### src/rtl/res_cmd_sequencer.sv
// Resistor command sequencer: parses UART frames, shadows each code in RAM and optionally sends it over SPI.
// Optional RES_CMD_CHECKSUM_EN adds a third frame byte (byte0 ^ byte1) checked in a GET_CSUM state.
module res_cmd_sequencer #(
  parameter int unsigned TIMEOUT_CYC  = 1_000_000,
  parameter int unsigned SPI_ACK_CYC  = 16,
  parameter bit          REVERSE_BITS = 1'b1,
  parameter logic [3:0]  HDR_NIBBLE   = 4'hA
) (
  input  logic       clk,
  input  logic       reset,
  input  logic [7:0] rx_data,
  input  logic       rx_valid,
  output logic       ram_cs,
  output logic       ram_rw,
  output logic [7:0] ram_addr,
  output logic [7:0] ram_din,
  output logic [9:0] spi_data,
  output logic       spi_start,
  input  logic       spi_busy,
  output logic       frame_ok,
  output logic       frame_err,
  output logic [7:0] err_cnt,
  output logic       busy
);

  localparam int unsigned TMR_MAX = (TIMEOUT_CYC > SPI_ACK_CYC) ? TIMEOUT_CYC : SPI_ACK_CYC;
  localparam int unsigned TMR_W   = $clog2(TMR_MAX + 1);
  localparam logic [TMR_W-1:0] TMO_LAST = TMR_W'(TIMEOUT_CYC);
  localparam logic [TMR_W-1:0] ACK_LAST = TMR_W'(SPI_ACK_CYC - 1);

  typedef enum logic [3:0] {
    S_IDLE      = 4'd0,
    S_GET_CODE  = 4'd1,
`ifdef RES_CMD_CHECKSUM_EN
    S_GET_CSUM  = 4'd2,
`endif
    S_RAM_WR    = 4'd3,
    S_SPI_START = 4'd4,
    S_SPI_ACK   = 4'd5,
    S_SPI_WAIT  = 4'd6,
    S_DONE      = 4'd7,
    S_ERR       = 4'd8
  } state_t;

  state_t           state, state_n;
  logic [7:0]       rx_byte;
  logic             hdr_bad;
  logic [1:0]       ch_q;
  logic             apply_q;
  logic [7:0]       code_q;
  logic [7:0]       wr_code;
  logic [TMR_W-1:0] tmr;
  logic             timed_state;
  logic             drop_byte;
`ifdef RES_CMD_CHECKSUM_EN
  logic [7:0]       hdr_q;
  logic             csum_ok;
`endif

  always_comb begin
    rx_byte = rx_data;
    if (REVERSE_BITS) begin
      for (int unsigned i = 0; i < 8; i++) begin
        rx_byte[i] = rx_data[3'(7 - i)];
      end
    end
  end

  assign hdr_bad = (rx_byte[7:4] != HDR_NIBBLE) || rx_byte[3];

`ifdef RES_CMD_CHECKSUM_EN
  assign csum_ok = (rx_byte == (hdr_q ^ code_q));
  assign wr_code = code_q;
`else
  // Without a checksum the write is entered on the code strobe itself, before code_q is loaded.
  assign wr_code = (state == S_GET_CODE) ? rx_byte : code_q;
`endif

  assign timed_state = (state == S_GET_CODE) || (state == S_SPI_ACK)
`ifdef RES_CMD_CHECKSUM_EN
                    || (state == S_GET_CSUM)
`endif
                    ;

  assign drop_byte = rx_valid && (state inside {S_RAM_WR, S_SPI_START, S_SPI_ACK,
                                                S_SPI_WAIT, S_DONE, S_ERR});

  // State register
  always_ff @(posedge clk) begin
    if (!reset) state <= S_IDLE;
    else        state <= state_n;
  end

  // Next-state logic
  always_comb begin
    state_n = state;
    case (state)
      S_IDLE: begin
        if (rx_valid) state_n = hdr_bad ? S_ERR : S_GET_CODE;
      end
      S_GET_CODE: begin
`ifdef RES_CMD_CHECKSUM_EN
        if (rx_valid)             state_n = S_GET_CSUM;
`else
        if (rx_valid)             state_n = S_RAM_WR;
`endif
        else if (tmr == TMO_LAST) state_n = S_ERR;
      end
`ifdef RES_CMD_CHECKSUM_EN
      S_GET_CSUM: begin
        if (rx_valid)             state_n = csum_ok ? S_RAM_WR : S_ERR;
        else if (tmr == TMO_LAST) state_n = S_ERR;
      end
`endif
      S_RAM_WR:    state_n = apply_q ? S_SPI_START : S_DONE;
      S_SPI_START: state_n = S_SPI_ACK;
      S_SPI_ACK: begin
        if (spi_busy)             state_n = S_SPI_WAIT;
        else if (tmr == ACK_LAST) state_n = S_ERR;
      end
      S_SPI_WAIT: begin
        if (!spi_busy) state_n = S_DONE;
      end
      S_DONE:  state_n = S_IDLE;
      S_ERR:   state_n = S_IDLE;
      default: state_n = S_IDLE;
    endcase
  end

  // Output decode
  always_comb begin
    ram_cs    = 1'b1;
    ram_rw    = 1'b0;
    spi_start = 1'b0;
    frame_ok  = 1'b0;
    frame_err = 1'b0;
    busy      = (state != S_IDLE);
    case (state)
      S_RAM_WR: begin
        ram_cs = 1'b0;
        ram_rw = 1'b1;
      end
      S_SPI_START: spi_start = 1'b1;
      S_DONE:      frame_ok  = 1'b1;
      S_ERR:       frame_err = 1'b1;
      default: ;
    endcase
  end

  // Timer restarts on every state change, so each byte or ack wait gets its own window.
  always_ff @(posedge clk) begin
    if (!reset)                tmr <= '0;
    else if (state_n != state) tmr <= '0;
    else if (timed_state)      tmr <= tmr + 1'b1;
  end

  always_ff @(posedge clk) begin
    if (!reset) begin
      ch_q    <= '0;
      apply_q <= 1'b0;
      code_q  <= '0;
`ifdef RES_CMD_CHECKSUM_EN
      hdr_q   <= '0;
`endif
    end else begin
      if ((state == S_IDLE) && rx_valid && !hdr_bad) begin
        ch_q    <= rx_byte[1:0];
        apply_q <= rx_byte[2];
`ifdef RES_CMD_CHECKSUM_EN
        hdr_q   <= rx_byte;
`endif
      end
      if ((state == S_GET_CODE) && rx_valid) code_q <= rx_byte;
    end
  end

  always_ff @(posedge clk) begin
    if (!reset) begin
      ram_addr <= '0;
      ram_din  <= '0;
      spi_data <= '0;
    end else begin
      if ((state_n == S_RAM_WR) && (state != S_RAM_WR)) begin
        ram_addr <= {6'b0, ch_q};
        ram_din  <= wr_code;
      end
      if (state_n == S_SPI_START) spi_data <= {ch_q, code_q};
    end
  end

  // A frame error and a dropped byte in the same cycle count once.
  always_ff @(posedge clk) begin
    if (!reset) begin
      err_cnt <= '0;
    end else if (((state == S_ERR) || drop_byte) && (err_cnt != 8'hFF)) begin
      err_cnt <= err_cnt + 8'd1;
    end
  end

endmodule
### config.mk
export PLATFORM = asap7
export DESIGN_NAME = res_cmd_sequencer
export DESIGN_NICKNAME = d
export VERILOG_FILES = /design/src/rtl/res_cmd_sequencer.sv
export SDC_FILE = /design/constraint.sdc
export NUM_CORES = 1
export LEC_CHECK = 0
export BUFFER_PORTS_ARGS = -buffer_cell BUFx2_ASAP7_75t_R
export CAP_MARGIN = 20
export CORE_MARGIN = 1.5
export CORE_UTILIZATION = 50
export CORNER = BC
export DETAILED_ROUTE_END_ITERATION = 8
export GPL_ROUTABILITY_DRIVEN = 0
export PLACE_DENSITY = 0.77
export REMOVE_ABC_BUFFERS = 1
export SYNTH_ARGS = -nofsm -noshare
export SYNTH_HDL_FRONTEND = slang
export SYNTH_SLANG_ARGS = --single-unit
export TNS_END_PERCENT = 5
### constraint.sdc
# times in ps, capacitances in fF
create_clock -name clk -period 360 [get_ports clk]
set_clock_uncertainty 15 [all_clocks]
set_input_delay 36 -clock clk [delete_from_list [all_inputs] [get_ports clk]]
set_output_delay 36 -clock clk [all_outputs]
set_load 5 [all_outputs]
# After elaboration in Yosys (flattened, before gate mapping)
# Index checks and enable logic that the tools add are counted.
word_totals:
  ff_bits: 63
  in_bits: 12
  output_inout_bits: 40
  wordCells: 56
classes:
  addsub: 2
  n_eq_ne: 15
  n_mux: 15
  bitwise_logic: 1
  reduce_logical: 14
op_table:
  columns: ["operator", "n"]
  rows:
  - ["$mux 4", 7]
  - ["$pmux 4 s6", 1]
  - ["$add 20x1->20 const B", 1]
  - ["$eq 20x20->1 const B", 1]
  - ["$eq 20x4->1 const B", 1]
  - ["$eq 4x3->1 const B", 5]
  - ["$add 8x1->8 const B", 1]
  - ["$eq 4x2->1 const B", 2]
  - ["$mux 8", 1]
  - ["$ne 8x8->1 const B", 1]
  - ["$logic_and 1x1->1", 6]
  - ["$reduce_bool 6->1", 1]
  - ["$mux 1", 5]
  - ["$eq 4x1->1 const B", 1]
  - ["$eq 4x4->1 const B", 1]
  - ["$logic_not 4->1", 1]
  - ["$ne 4x2->1 const B", 1]
  - ["$ne 4x4->1", 1]
  - ["$ne 4x4->1 const B", 1]
  - ["$reduce_bool 4->1", 1]
  - ["$logic_or 1x1->1", 3]
  - ["$mux 2", 1]
  - ["$reduce_or 2->1", 1]
  - ["$logic_not 1->1", 1]
  - ["$not 1->1", 1]

# Depth between registers and ports, before layout
# Gate-level depths: netlist (run 1).
logic_depth:
  depth_word: 7
  ltp_mapped: 9
  mapped_depth_nobuf: 6

# Worst setup path before layout (run 1)
# No wires, ideal clock.
synth_timing:
  kind: "register to register"
  start: "reg tmr[1]"
  end: "reg tmr[16]"
  arrival_time_ps: 247.1
  path_slack_ps: 82.6
  stages_incl_launch_ff: 8
  n_path_buf: 1
  synth_period_minus_slack_ps: 277.4
  path_cell_list: "DFFHQNx1 -> OR4x1 -> OR4x2 -> OR5x1 -> BUFx3 -> OR3x1 -> XOR2x2 -> AND3x1"
synth_via:
  elab_chain_cells: 6
  elab_cells_between_ends: 10
  classes_between: "add/sub (1); eq/ne (3); mux (5); reduce/logical (1)"
synth_rtl:
  columns: ["element", "line_no", "rtl"]
  rows:
  - ["from (decl)", "52", "logic [TMR_W-1:0] tmr;"]
  - ["from (signal assigned)", "154", "else if (timed_state) tmr <= tmr + 1'b1;"]
  - ["$eq 20x4->1 / $eq 20x20->1 (equally long branches)", "119, 107", null]
  - ["$mux 4, on equally long branches", "119, 107", null]
  - ["$mux 4, on equally long branches", "118, 105", null]
  - ["$pmux 4 s6", "97", "case (state)"]
  - ["$ne 4x4->1", "153", "else if (state_n != state) tmr <= '0;"]
  - ["$reduce_or 2->1 (no line)", null, null]
# Parallel ways exist; a longest one is shown, timed or not.
# A chain may end at the register's enable or synchronous reset.

# Worst setup path after layout (run 1)
layout_timing:
  start: "reg state[1]"
  end: "reg tmr[15]"
layout_via:
  elab_chain_cells: 5
  elab_cells_between_ends: 16
  classes_between: "eq/ne (6); mux (7); reduce/logical (3)"
layout_rtl:
  columns: ["element", "line_no", "rtl"]
  rows:
  - ["from (decl)", "45", "state_t state, state_n;"]
  - ["from (signal assigned)", "91", "else state <= state_n;"]
  - ["$mux 4, on equally long branches", "119, 107", null]
  - ["$mux 4, on equally long branches", "118, 105", null]
  - ["$pmux 4 s6", "97", null]
  - ["$ne 4x4->1", "153", null]
  - ["$reduce_or 2->1 (no line)", null, null]
# Parallel ways exist; a longest one is shown, timed or not.

==> run_results.csv, run 1 <==
group,metric,value,unit
timing,slew_violations,0,
worst_setup_path,setup.worst_path.end_class,"flip-flop",
logic_synthesis,synth.top_cells.by_count,"DFFHQNx1_ASAP7_75t_R, INVx1_ASAP7_75t_R, OA211x2_ASAP7_75t_R",
clock_tree,clock_tree.buffer_depth,2,
layout,area_delta_synth_final,13.3,%
worst_setup_path,critPathRequiredTime,384,ps
layout,fillerInstances,414,
clock_tree,tritoncts,"done",
timing,rsz0062_at_grt,"false",
detailed_routing,drt_initial_violations,133,
floorplan,core_area,86.8,um2
min_path,worstHoldPathCells,3,
floorplan,floorplan.die.width,12.5,um
clock_tree,clock_tree.htree_level_count,3,
logic_synthesis,synth_top_area_frac,0.409,
clock_tree,clk_root_buffer_cell,"BUFx2_ASAP7_75t_R",
logic_synthesis,synth.cell_area,45.0,um2
detailed_routing,vias_per_cell,7.00,
worst_setup_path,worst_path_max_delay_cell,"DFFHQNx1_ASAP7_75t_R",
detailed_routing,drtPass1Iterations,4,
detailed_routing,vias,3256,
logic_synthesis,yosysWarnings,1,
worst_setup_path,critical-path-top-cell-by-count,"AND5x1_ASAP7_75t_R",
floorplan,full_die_area,156,um2
timing,finalSetupViolCount,0,
power,vdd.ir_drop.worst,2.96,mV
worst_setup_path,startpoint_type_of_the_worst_setup_path,"flip-flop",
logic_synthesis,synthesis.instances,351,
grt,grt_max_degree,41,
timing,worst_pin_slew,86.3,ps
layout,fin_nets,404,
detailed_routing,detail_route.wl_per_cell,1.82,um
logic_synthesis,seq_cells_post_synth,63,
clock_tree,cts_resized,0,
clock_tree,clkLatencyLatePin,48,ps
grt,gr-total-overflow,0,
placed_design,placed_area,48.8,um2
floorplan,fp.dieH,12.5,um
floorplan,io_pins,52,
worst_setup_path,worst-r2r-cell-count,6,
worst_setup_path,cp_max_fo,20,
clock_tree,clkTransAtPathRegs,29,ps
power,pwr_density_cell,9810,mW/mm2
timing,clock.fmax,3.30,GHz
power,power.static_leakage,0.0329,uW
layout,fin_area,50.9,um2
placed_design,portbufs,45,
grt,grt_first_pass_wirelength,1370,um
floorplan,num_rows,34,
logic_synthesis,post-synth-top-area-cell,"DFFHQNx1_ASAP7_75t_R",
logic_synthesis,number_of_distinct_library_cell_variants_in_the_gate_level_netlist_after_synthesis,34,
grt,grt_util_all_layers,0.0682,
timing,hold_viol_final,0,
timing,tightest_slew_margin_relative_to_the_limit,0.730,
floorplan,start_util,0.518,
clock_tree,post-cts-setup-buffers,0,
logic_synthesis,async_flop_share,0,
worst_setup_path,critPathKind,"reg -> reg",
worst_setup_path,worst_stage_delay_on_the_critical_path,69,ps
detailed_routing,drt-total-wl,847,um
logic_synthesis,synth_top_cells_by_area,"DFFHQNx1_ASAP7_75t_R, OA211x2_ASAP7_75t_R, INVx1_ASAP7_75t_R, OR4x1_ASAP7_75t_R, AND3x1_ASAP7_75t_R",
worst_setup_path,arrival_time_at_the_worst_endpoint,327,ps
outcome,status,"completed",
layout,ratio_of_cells_with_drive_above_1_in_the_final_layout,0.380,
logic_synthesis,postSynthAreaPerCell,0.128,um2
clock_tree,cts_buffers,9,
timing,layout_min_cycle_time,303,ps
logic_synthesis,synth_flop_cell,"DFFHQNx1_ASAP7_75t_R",
timing,hold-worst-slack,4.12,ps
min_path,min_path_type,"in -> reg",
logic_synthesis,yosysSeqAreaShare,0.409,
run,number_of_max_capacitance_violations_reported,0,
worst_setup_path,path_cells,"AND5x1 -> AND5x1 -> AO221x1 -> AO32x1 -> OA22x2 -> AND4x2",
logic_synthesis,post-synth-top-count-cell,"DFFHQNx1_ASAP7_75t_R",
timing,tns,0,ps
timing,min_period_over_period,0.842,
detailed_routing,drtAntennaViolNets,0,
detailed_routing,drcViolationCount,0,
clock_tree,clock-sinks,63,
placed_design,dp_hpwl,612,um
layout,antenna_cells,0,
grt,first_global_vias,2972,
## per-stage QoR
step	total power (uW)	util	cells	worst slack, ps
2_1_floorplan	298	-	328	29.5
6_report	500	0.587	465	56.8
3_3_place_gp	308	0.563	446	62.8
3_5_place_dp	308	0.563	446	59.7
4_1_cts	501	0.587	465	59.0
5_1_grt	511	0.587	465	48.4
## timing repair
| action | in CTS | in global routing |
|---|---|---|
| hold buffers | 3 | 0 |
| hold endpoints to repair | 3 | 0 |
| endpoints found under the setup margin | 0 | 0 |
## critical path, delay by kind of cell (launching register included)
kind	cells	cell delay, ps
flops	1	69
simple gates	3	107
compound gates	3	99
## power by group
part	switching, uW	leakage [uW]	internal, uW	total (uW)
logic	21.2	0.0212	11.4	32.6
clock network	117	0.00132	84.1	201
registers	1.49	0.0104	264	266
total	140	0.0329	360	500
## area by class of cell
type / instances / area (um2) / area share
Clock inverter: 6 / 0.802 / 0.0157
Timing Repair Buffer: 53 / 3.94 / 0.0773
Sequential cell: 63 / 18.4 / 0.361
Tap cell: 68 / 1.98 / 0.0389
Inverter: 51 / 2.23 / 0.0438
Multi-Input combinational cell: 208 / 22.2 / 0.437
Clock buffer: 10 / 1.09 / 0.0215
Tie cell: 6 / 0.262 / 0.00515
## worst paths after layout
kind | from | endpoint | slack, ps
worst max-delay path | state[1] | tmr[15] | 57
worst min-delay path | rx_data[7] | ch_q[0] | 4
worst max register to register | state[1] | tmr[15] | 57
worst min register to register | ch_q[1] | spi_data[9] | 25
## routing by layer
metal / GRT usage / share of wire / wire, um / vias to the layer above
M7: 0 / 0 / 0 / -
M6: 0 / 0 / 0 / 0
M5: 0.0279 / 0.037 / 31 / 0
M4: 0.0253 / 0.11 / 90 / 40
M3: 0.121 / 0.45 / 384 / 211
M2: 0.161 / 0.40 / 341 / 1709
M1: - / - / - / 1296
## placed cells by master (no fill, tap or decap), types with 2 or more instances in the layout
cell	instances
AND5x1_ASAP7_75t_R	3
OR4x1_ASAP7_75t_R	20
INVx3_ASAP7_75t_R	2
INVx6_ASAP7_75t_R	2
XOR2x2_ASAP7_75t_R	10
OR3x1_ASAP7_75t_R	14
TIELOx1_ASAP7_75t_R	6
AO221x1_ASAP7_75t_R	2
OR2x2_ASAP7_75t_R	16
AND4x1_ASAP7_75t_R	15
OA21x2_ASAP7_75t_R	6
OR5x1_ASAP7_75t_R	4
NOR2x1_ASAP7_75t_R	5
NAND2x1_ASAP7_75t_R	20
OAI21x1_ASAP7_75t_R	9
BUFx2_ASAP7_75t_R	57
OA31x2_ASAP7_75t_R	2
INVx1_ASAP7_75t_R	51
XNOR2x2_ASAP7_75t_R	2
BUFx3_ASAP7_75t_R	5
AND2x2_ASAP7_75t_R	10
AOI211x1_ASAP7_75t_R	2
AO21x1_ASAP7_75t_R	4
DFFHQNx1_ASAP7_75t_R	63
NAND3x1_ASAP7_75t_R	2
OA211x2_ASAP7_75t_R	31
AND3x1_ASAP7_75t_R	22
## registers in the layout, indices dropped and copies added (netlist names)
register,flops
tmr,20
spi_data,10
code_q,8
err_cnt,8
ram_din,8
state,4
ch_q,2
ram_addr,2
apply_q,1
## logic make-up after synthesis
group | after synthesis | synth area share
AO/OA/AOI/OAI | 62 | 0.169
XOR/XNOR | 12 | 0.0428
buffers and inverters | 79 | 0.0957
AND/OR/NAND/NOR | 134 | 0.283
other | 1 | 0.000973
flip-flops | 63 | 0.409
Note: power is estimated with default switching activity, not from simulation.
==> inputs of run 2 (changes only) <==
--- a/config.mk
+++ b/config.mk
@@ -5,6 +5,7 @@
 export SDC_FILE = /design/constraint.sdc
 export NUM_CORES = 1
 export LEC_CHECK = 0
+export ABC_AREA = 1
 export BUFFER_PORTS_ARGS = -buffer_cell BUFx2_ASAP7_75t_R
 export CAP_MARGIN = 20
 export CORE_MARGIN = 1.5
@@ -12,7 +13,7 @@
 export CORNER = BC
 export DETAILED_ROUTE_END_ITERATION = 8
 export GPL_ROUTABILITY_DRIVEN = 0
-export PLACE_DENSITY = 0.77
+export PLACE_DENSITY = 0.78
 export REMOVE_ABC_BUFFERS = 1
 export SYNTH_ARGS = -nofsm -noshare
 export SYNTH_HDL_FRONTEND = slang
==> constraint.sdc (replaced) <==
# times in ps, capacitances in fF
create_clock -name clk -period 250 [get_ports clk]
set_clock_uncertainty 15 [all_clocks]
set_input_delay 25 -clock clk [delete_from_list [all_inputs] [get_ports clk]]
set_output_delay 25 -clock clk [all_outputs]
set_load 5 [all_outputs]
==> run 2 against run 1 <==
Via count is 15% higher. Clock power is 88% higher. Area after synthesis is 24% higher. Design area is 31% higher. Synthesized cell count is 20% higher. Sequential cell count stayed put. Utilization is 2.8 points higher. Setup slack worse by 51 ps.
==> run_results.csv, run 2 <==
group,metric,value,unit
outcome,status,"completed",
worst_setup_path,worst-r2r-cell-count,9,
logic_synthesis,number_of_distinct_library_cell_variants_in_the_gate_level_netlist_after_synthesis,31,
layout,layout.cells.most_common_list,"BUFx2_ASAP7_75t_R, DFFHQNx1_ASAP7_75t_R, INVx1_ASAP7_75t_R, NAND2x1_ASAP7_75t_R, AOI21x1_ASAP7_75t_R",
power,pwr_density_cell,12600,mW/mm2
clock_tree,clk_root_buffer_cell,"BUFx2_ASAP7_75t_R",
layout,largest-register,"tmr",
grt,grt_first_pass_wirelength,1660,um
logic_synthesis,postSynthAreaPerCell,0.132,um2
placed_design,placed_area,62.3,um2
grt,grt_max_degree,16,
timing,hold_viol_final,0,
grt,highest_utilization_routing_layer_at_the_global_route_stage,"M2",
floorplan,num_rows,38,
detailed_routing,drt-total-wl,1010,um
detailed_routing,drtAntennaViolNets,0,
layout,fillerInstances,538,
clock_tree,clock_tree.buffer_depth,2,
worst_setup_path,arrival_time_at_the_worst_endpoint,266,ps
worst_setup_path,critPathRequiredTime,272,ps
clock_tree,tritoncts,"done",
detailed_routing,m3_length,465,um
detailed_routing,wl_m4,80,um
layout,stdcell_count,596,
logic_synthesis,synth.cell_area,55.6,um2
placed_design,portbufs,45,
layout,ratio_of_cells_with_drive_above_1_in_the_final_layout,0.360,
min_path,worstHoldPathCells,5,
timing,slew_violations,0,
timing,clock.fmax,4.10,GHz
timing,tightest_slew_margin_relative_to_the_limit,0.673,
logic_synthesis,synthesis.instances,421,
layout,layout.cells.most_common,"BUFx2_ASAP7_75t_R",
timing,layout_min_cycle_time,244,ps
placed_design,dp_hpwl,769,um
floorplan,core_area,108,um2
floorplan,floorplan.die.width,13.5,um
detailed_routing,drtPass1Iterations,3,
layout,area_delta_synth_final,19.5,%
worst_setup_path,critPathKind,"reg -> reg",
detailed_routing,vias_per_cell,6.27,
detailed_routing,drcViolationCount,0,
logic_synthesis,async_flop_share,0,
min_path,hold_end,"code_q[6]",
worst_setup_path,startpoint_type_of_the_worst_setup_path,"flip-flop",
detailed_routing,detail_route.wl_per_cell,1.69,um
grt,groute.layer.m3.usage,0.127,
grt,first_global_vias,3601,
layout,antenna_cells,0,
worst_setup_path,worst-r2r-setup-slack,6,ps
floorplan,io_pins,52,
clock_tree,cts_buffers,9,
logic_synthesis,synth_flop_cell,"DFFHQNx1_ASAP7_75t_R",
floorplan,full_die_area,184,um2
grt,gr-total-overflow,0,
floorplan,fp.dieH,13.5,um
clock_tree,clock-sinks,63,
logic_synthesis,yosysWarnings,1,
logic_synthesis,synth_top_cells_by_area,"DFFHQNx1_ASAP7_75t_R, NOR3x2_ASAP7_75t_R, NAND2x1_ASAP7_75t_R, AOI21x1_ASAP7_75t_R, NOR2x1_ASAP7_75t_R",
logic_synthesis,yosysSeqAreaShare,0.330,
timing,worst_pin_slew,105,ps
logic_synthesis,synth_top_area_frac,0.330,
power,vdd.ir_drop.worst,6.74,mV
logic_synthesis,post-synth-top-count-cell,"DFFHQNx1_ASAP7_75t_R",
grt,grt_util_m2,0.166,
clock_tree,clkTransAtPathRegs,30,ps
detailed_routing,vias,3737,
placed_design,post-place-cells,556,
power,power.static_leakage,0.0419,uW
detailed_routing,routed_m2_length,427,um
worst_setup_path,reg2reg_to,"spi_data[4]",
logic_synthesis,synth.top_cells.by_count,"DFFHQNx1_ASAP7_75t_R, INVx1_ASAP7_75t_R, NAND2x1_ASAP7_75t_R",
grt,grtUsagem4,0.0223,
timing,tns,0,ps
layout,fin_nets,527,
layout,max_reg_flops,20,
timing,min_period_over_period,0.975,
worst_setup_path,cp_max_fo,12,
detailed_routing,drt_initial_violations,61,
layout,fin_area,66.5,um2
min_path,worst_hold_launch,"rx_data[1]",
run,number_of_max_capacitance_violations_reported,0,
floorplan,start_util,0.515,
layout,layout_top_registers,"tmr (20), spi_data (10)",
logic_synthesis,seq_cells_post_synth,63,
grt,grt_util_all_layers,0.0691,
layout,finalCoreUtilization,0.616,
logic_synthesis,post-synth-top-area-cell,"DFFHQNx1_ASAP7_75t_R",
timing,hold-worst-slack,5.29,ps
clock_tree,clock_tree.htree_level_count,3,
timing,finalSetupViolCount,0,
clock_tree,clkLatencyLatePin,47,ps
min_path,min_path_type,"in -> reg",
worst_setup_path,r2r_start,"state[2]",
worst_setup_path,setup.worst_path.end_class,"flip-flop",
==> run 2: report_power, final <==
group / internal, uW / leakage (uW) / switching [uW]
registers: 380 / 0.0105 / 2.32
clock network: 217 / 0.00199 / 159
logic: 27.7 / 0.0294 / 52.7
==> run 2: metal layers <==
layer  part of all wire  vias up
M1                    -     1510
M5                0.035        0
M2                 0.42     2019
M7                    0        -
M3                 0.46      167
M4                0.079       41
M6                    0        0
==> run 2: what timing repair did <==
item | 4_1_cts | 5_1_grt
endpoints found under the hold margin | 26 | 0
hold buffers | 20 | 0
setup buffers | 0 | 4
endpoints found under the setup margin | 0 | 38
gates resized for setup | 0 | 5
==> run 2: how the worst max path moves through the flow <==
stage | slack, ps | depth (start not counted) | to | from
final | 6 | 9 | spi_data[4] | state[2]
after global placement | 4 | 9 | spi_data[3] | state[2]
after floorplan | -78 | 10 | tmr[0] | state[0]
after CTS | 1 | 12 | spi_data[9] | state[1]
after detailed placement | 3 | 12 | spi_data[2] | state[1]
after global routing | -2 | 12 | spi_data[9] | state[1]
==> run 2: through the flow <==
| stage | total power, uW | worst slack, ps |
|---|---|---|
| floorplan | 446 | -78.5 |
| global placement | 470 | 4.40 |
| detailed placement | 471 | 2.56 |
| CTS | 840 | 1.11 |
| global route | 857 | -1.52 |
| finish | 840 | 6.13 |
==> run 2: kinds of logic (layout without fill, tap and decap cells) <==
family	after synthesis	after routing	synth area share
AOI/OAI and AO/OA	80	80	0.151
other	1	6	0.000786
DFF	63	63	0.330
buffers and inverters	83	177	0.0860
xor gates and xnor gates	15	15	0.0435
and+or+nand+nor	179	179	0.389
==> run 2: critical path: stages (launching register included) <==
cell and delay [ps]:
DFFHQNx1_ASAP7_75t_R 45, INVx1_ASAP7_75t_R 15, NAND2x2_ASAP7_75t_R 13, BUFx3_ASAP7_75t_R 17
OR4x1_ASAP7_75t_R 26, NAND3x1_ASAP7_75t_R 15, BUFx3_ASAP7_75t_R 23, NOR2x1_ASAP7_75t_R 28
AO21x1_ASAP7_75t_R 26, AOI21x1_ASAP7_75t_R 8
==> run 2: area by class of cell <==
class / instances / area (um2) / area share
clock buffers: 13 / 2.00 / 0.0300
clock inverters: 3 / 0.292 / 0.00439
inverters: 62 / 2.83 / 0.0425
multi-input cells: 274 / 32.4 / 0.488
flip-flops and latches: 63 / 18.4 / 0.277
well taps: 76 / 2.22 / 0.0333
tie cells: 6 / 0.262 / 0.00395
repair buffers: 99 / 8.06 / 0.121
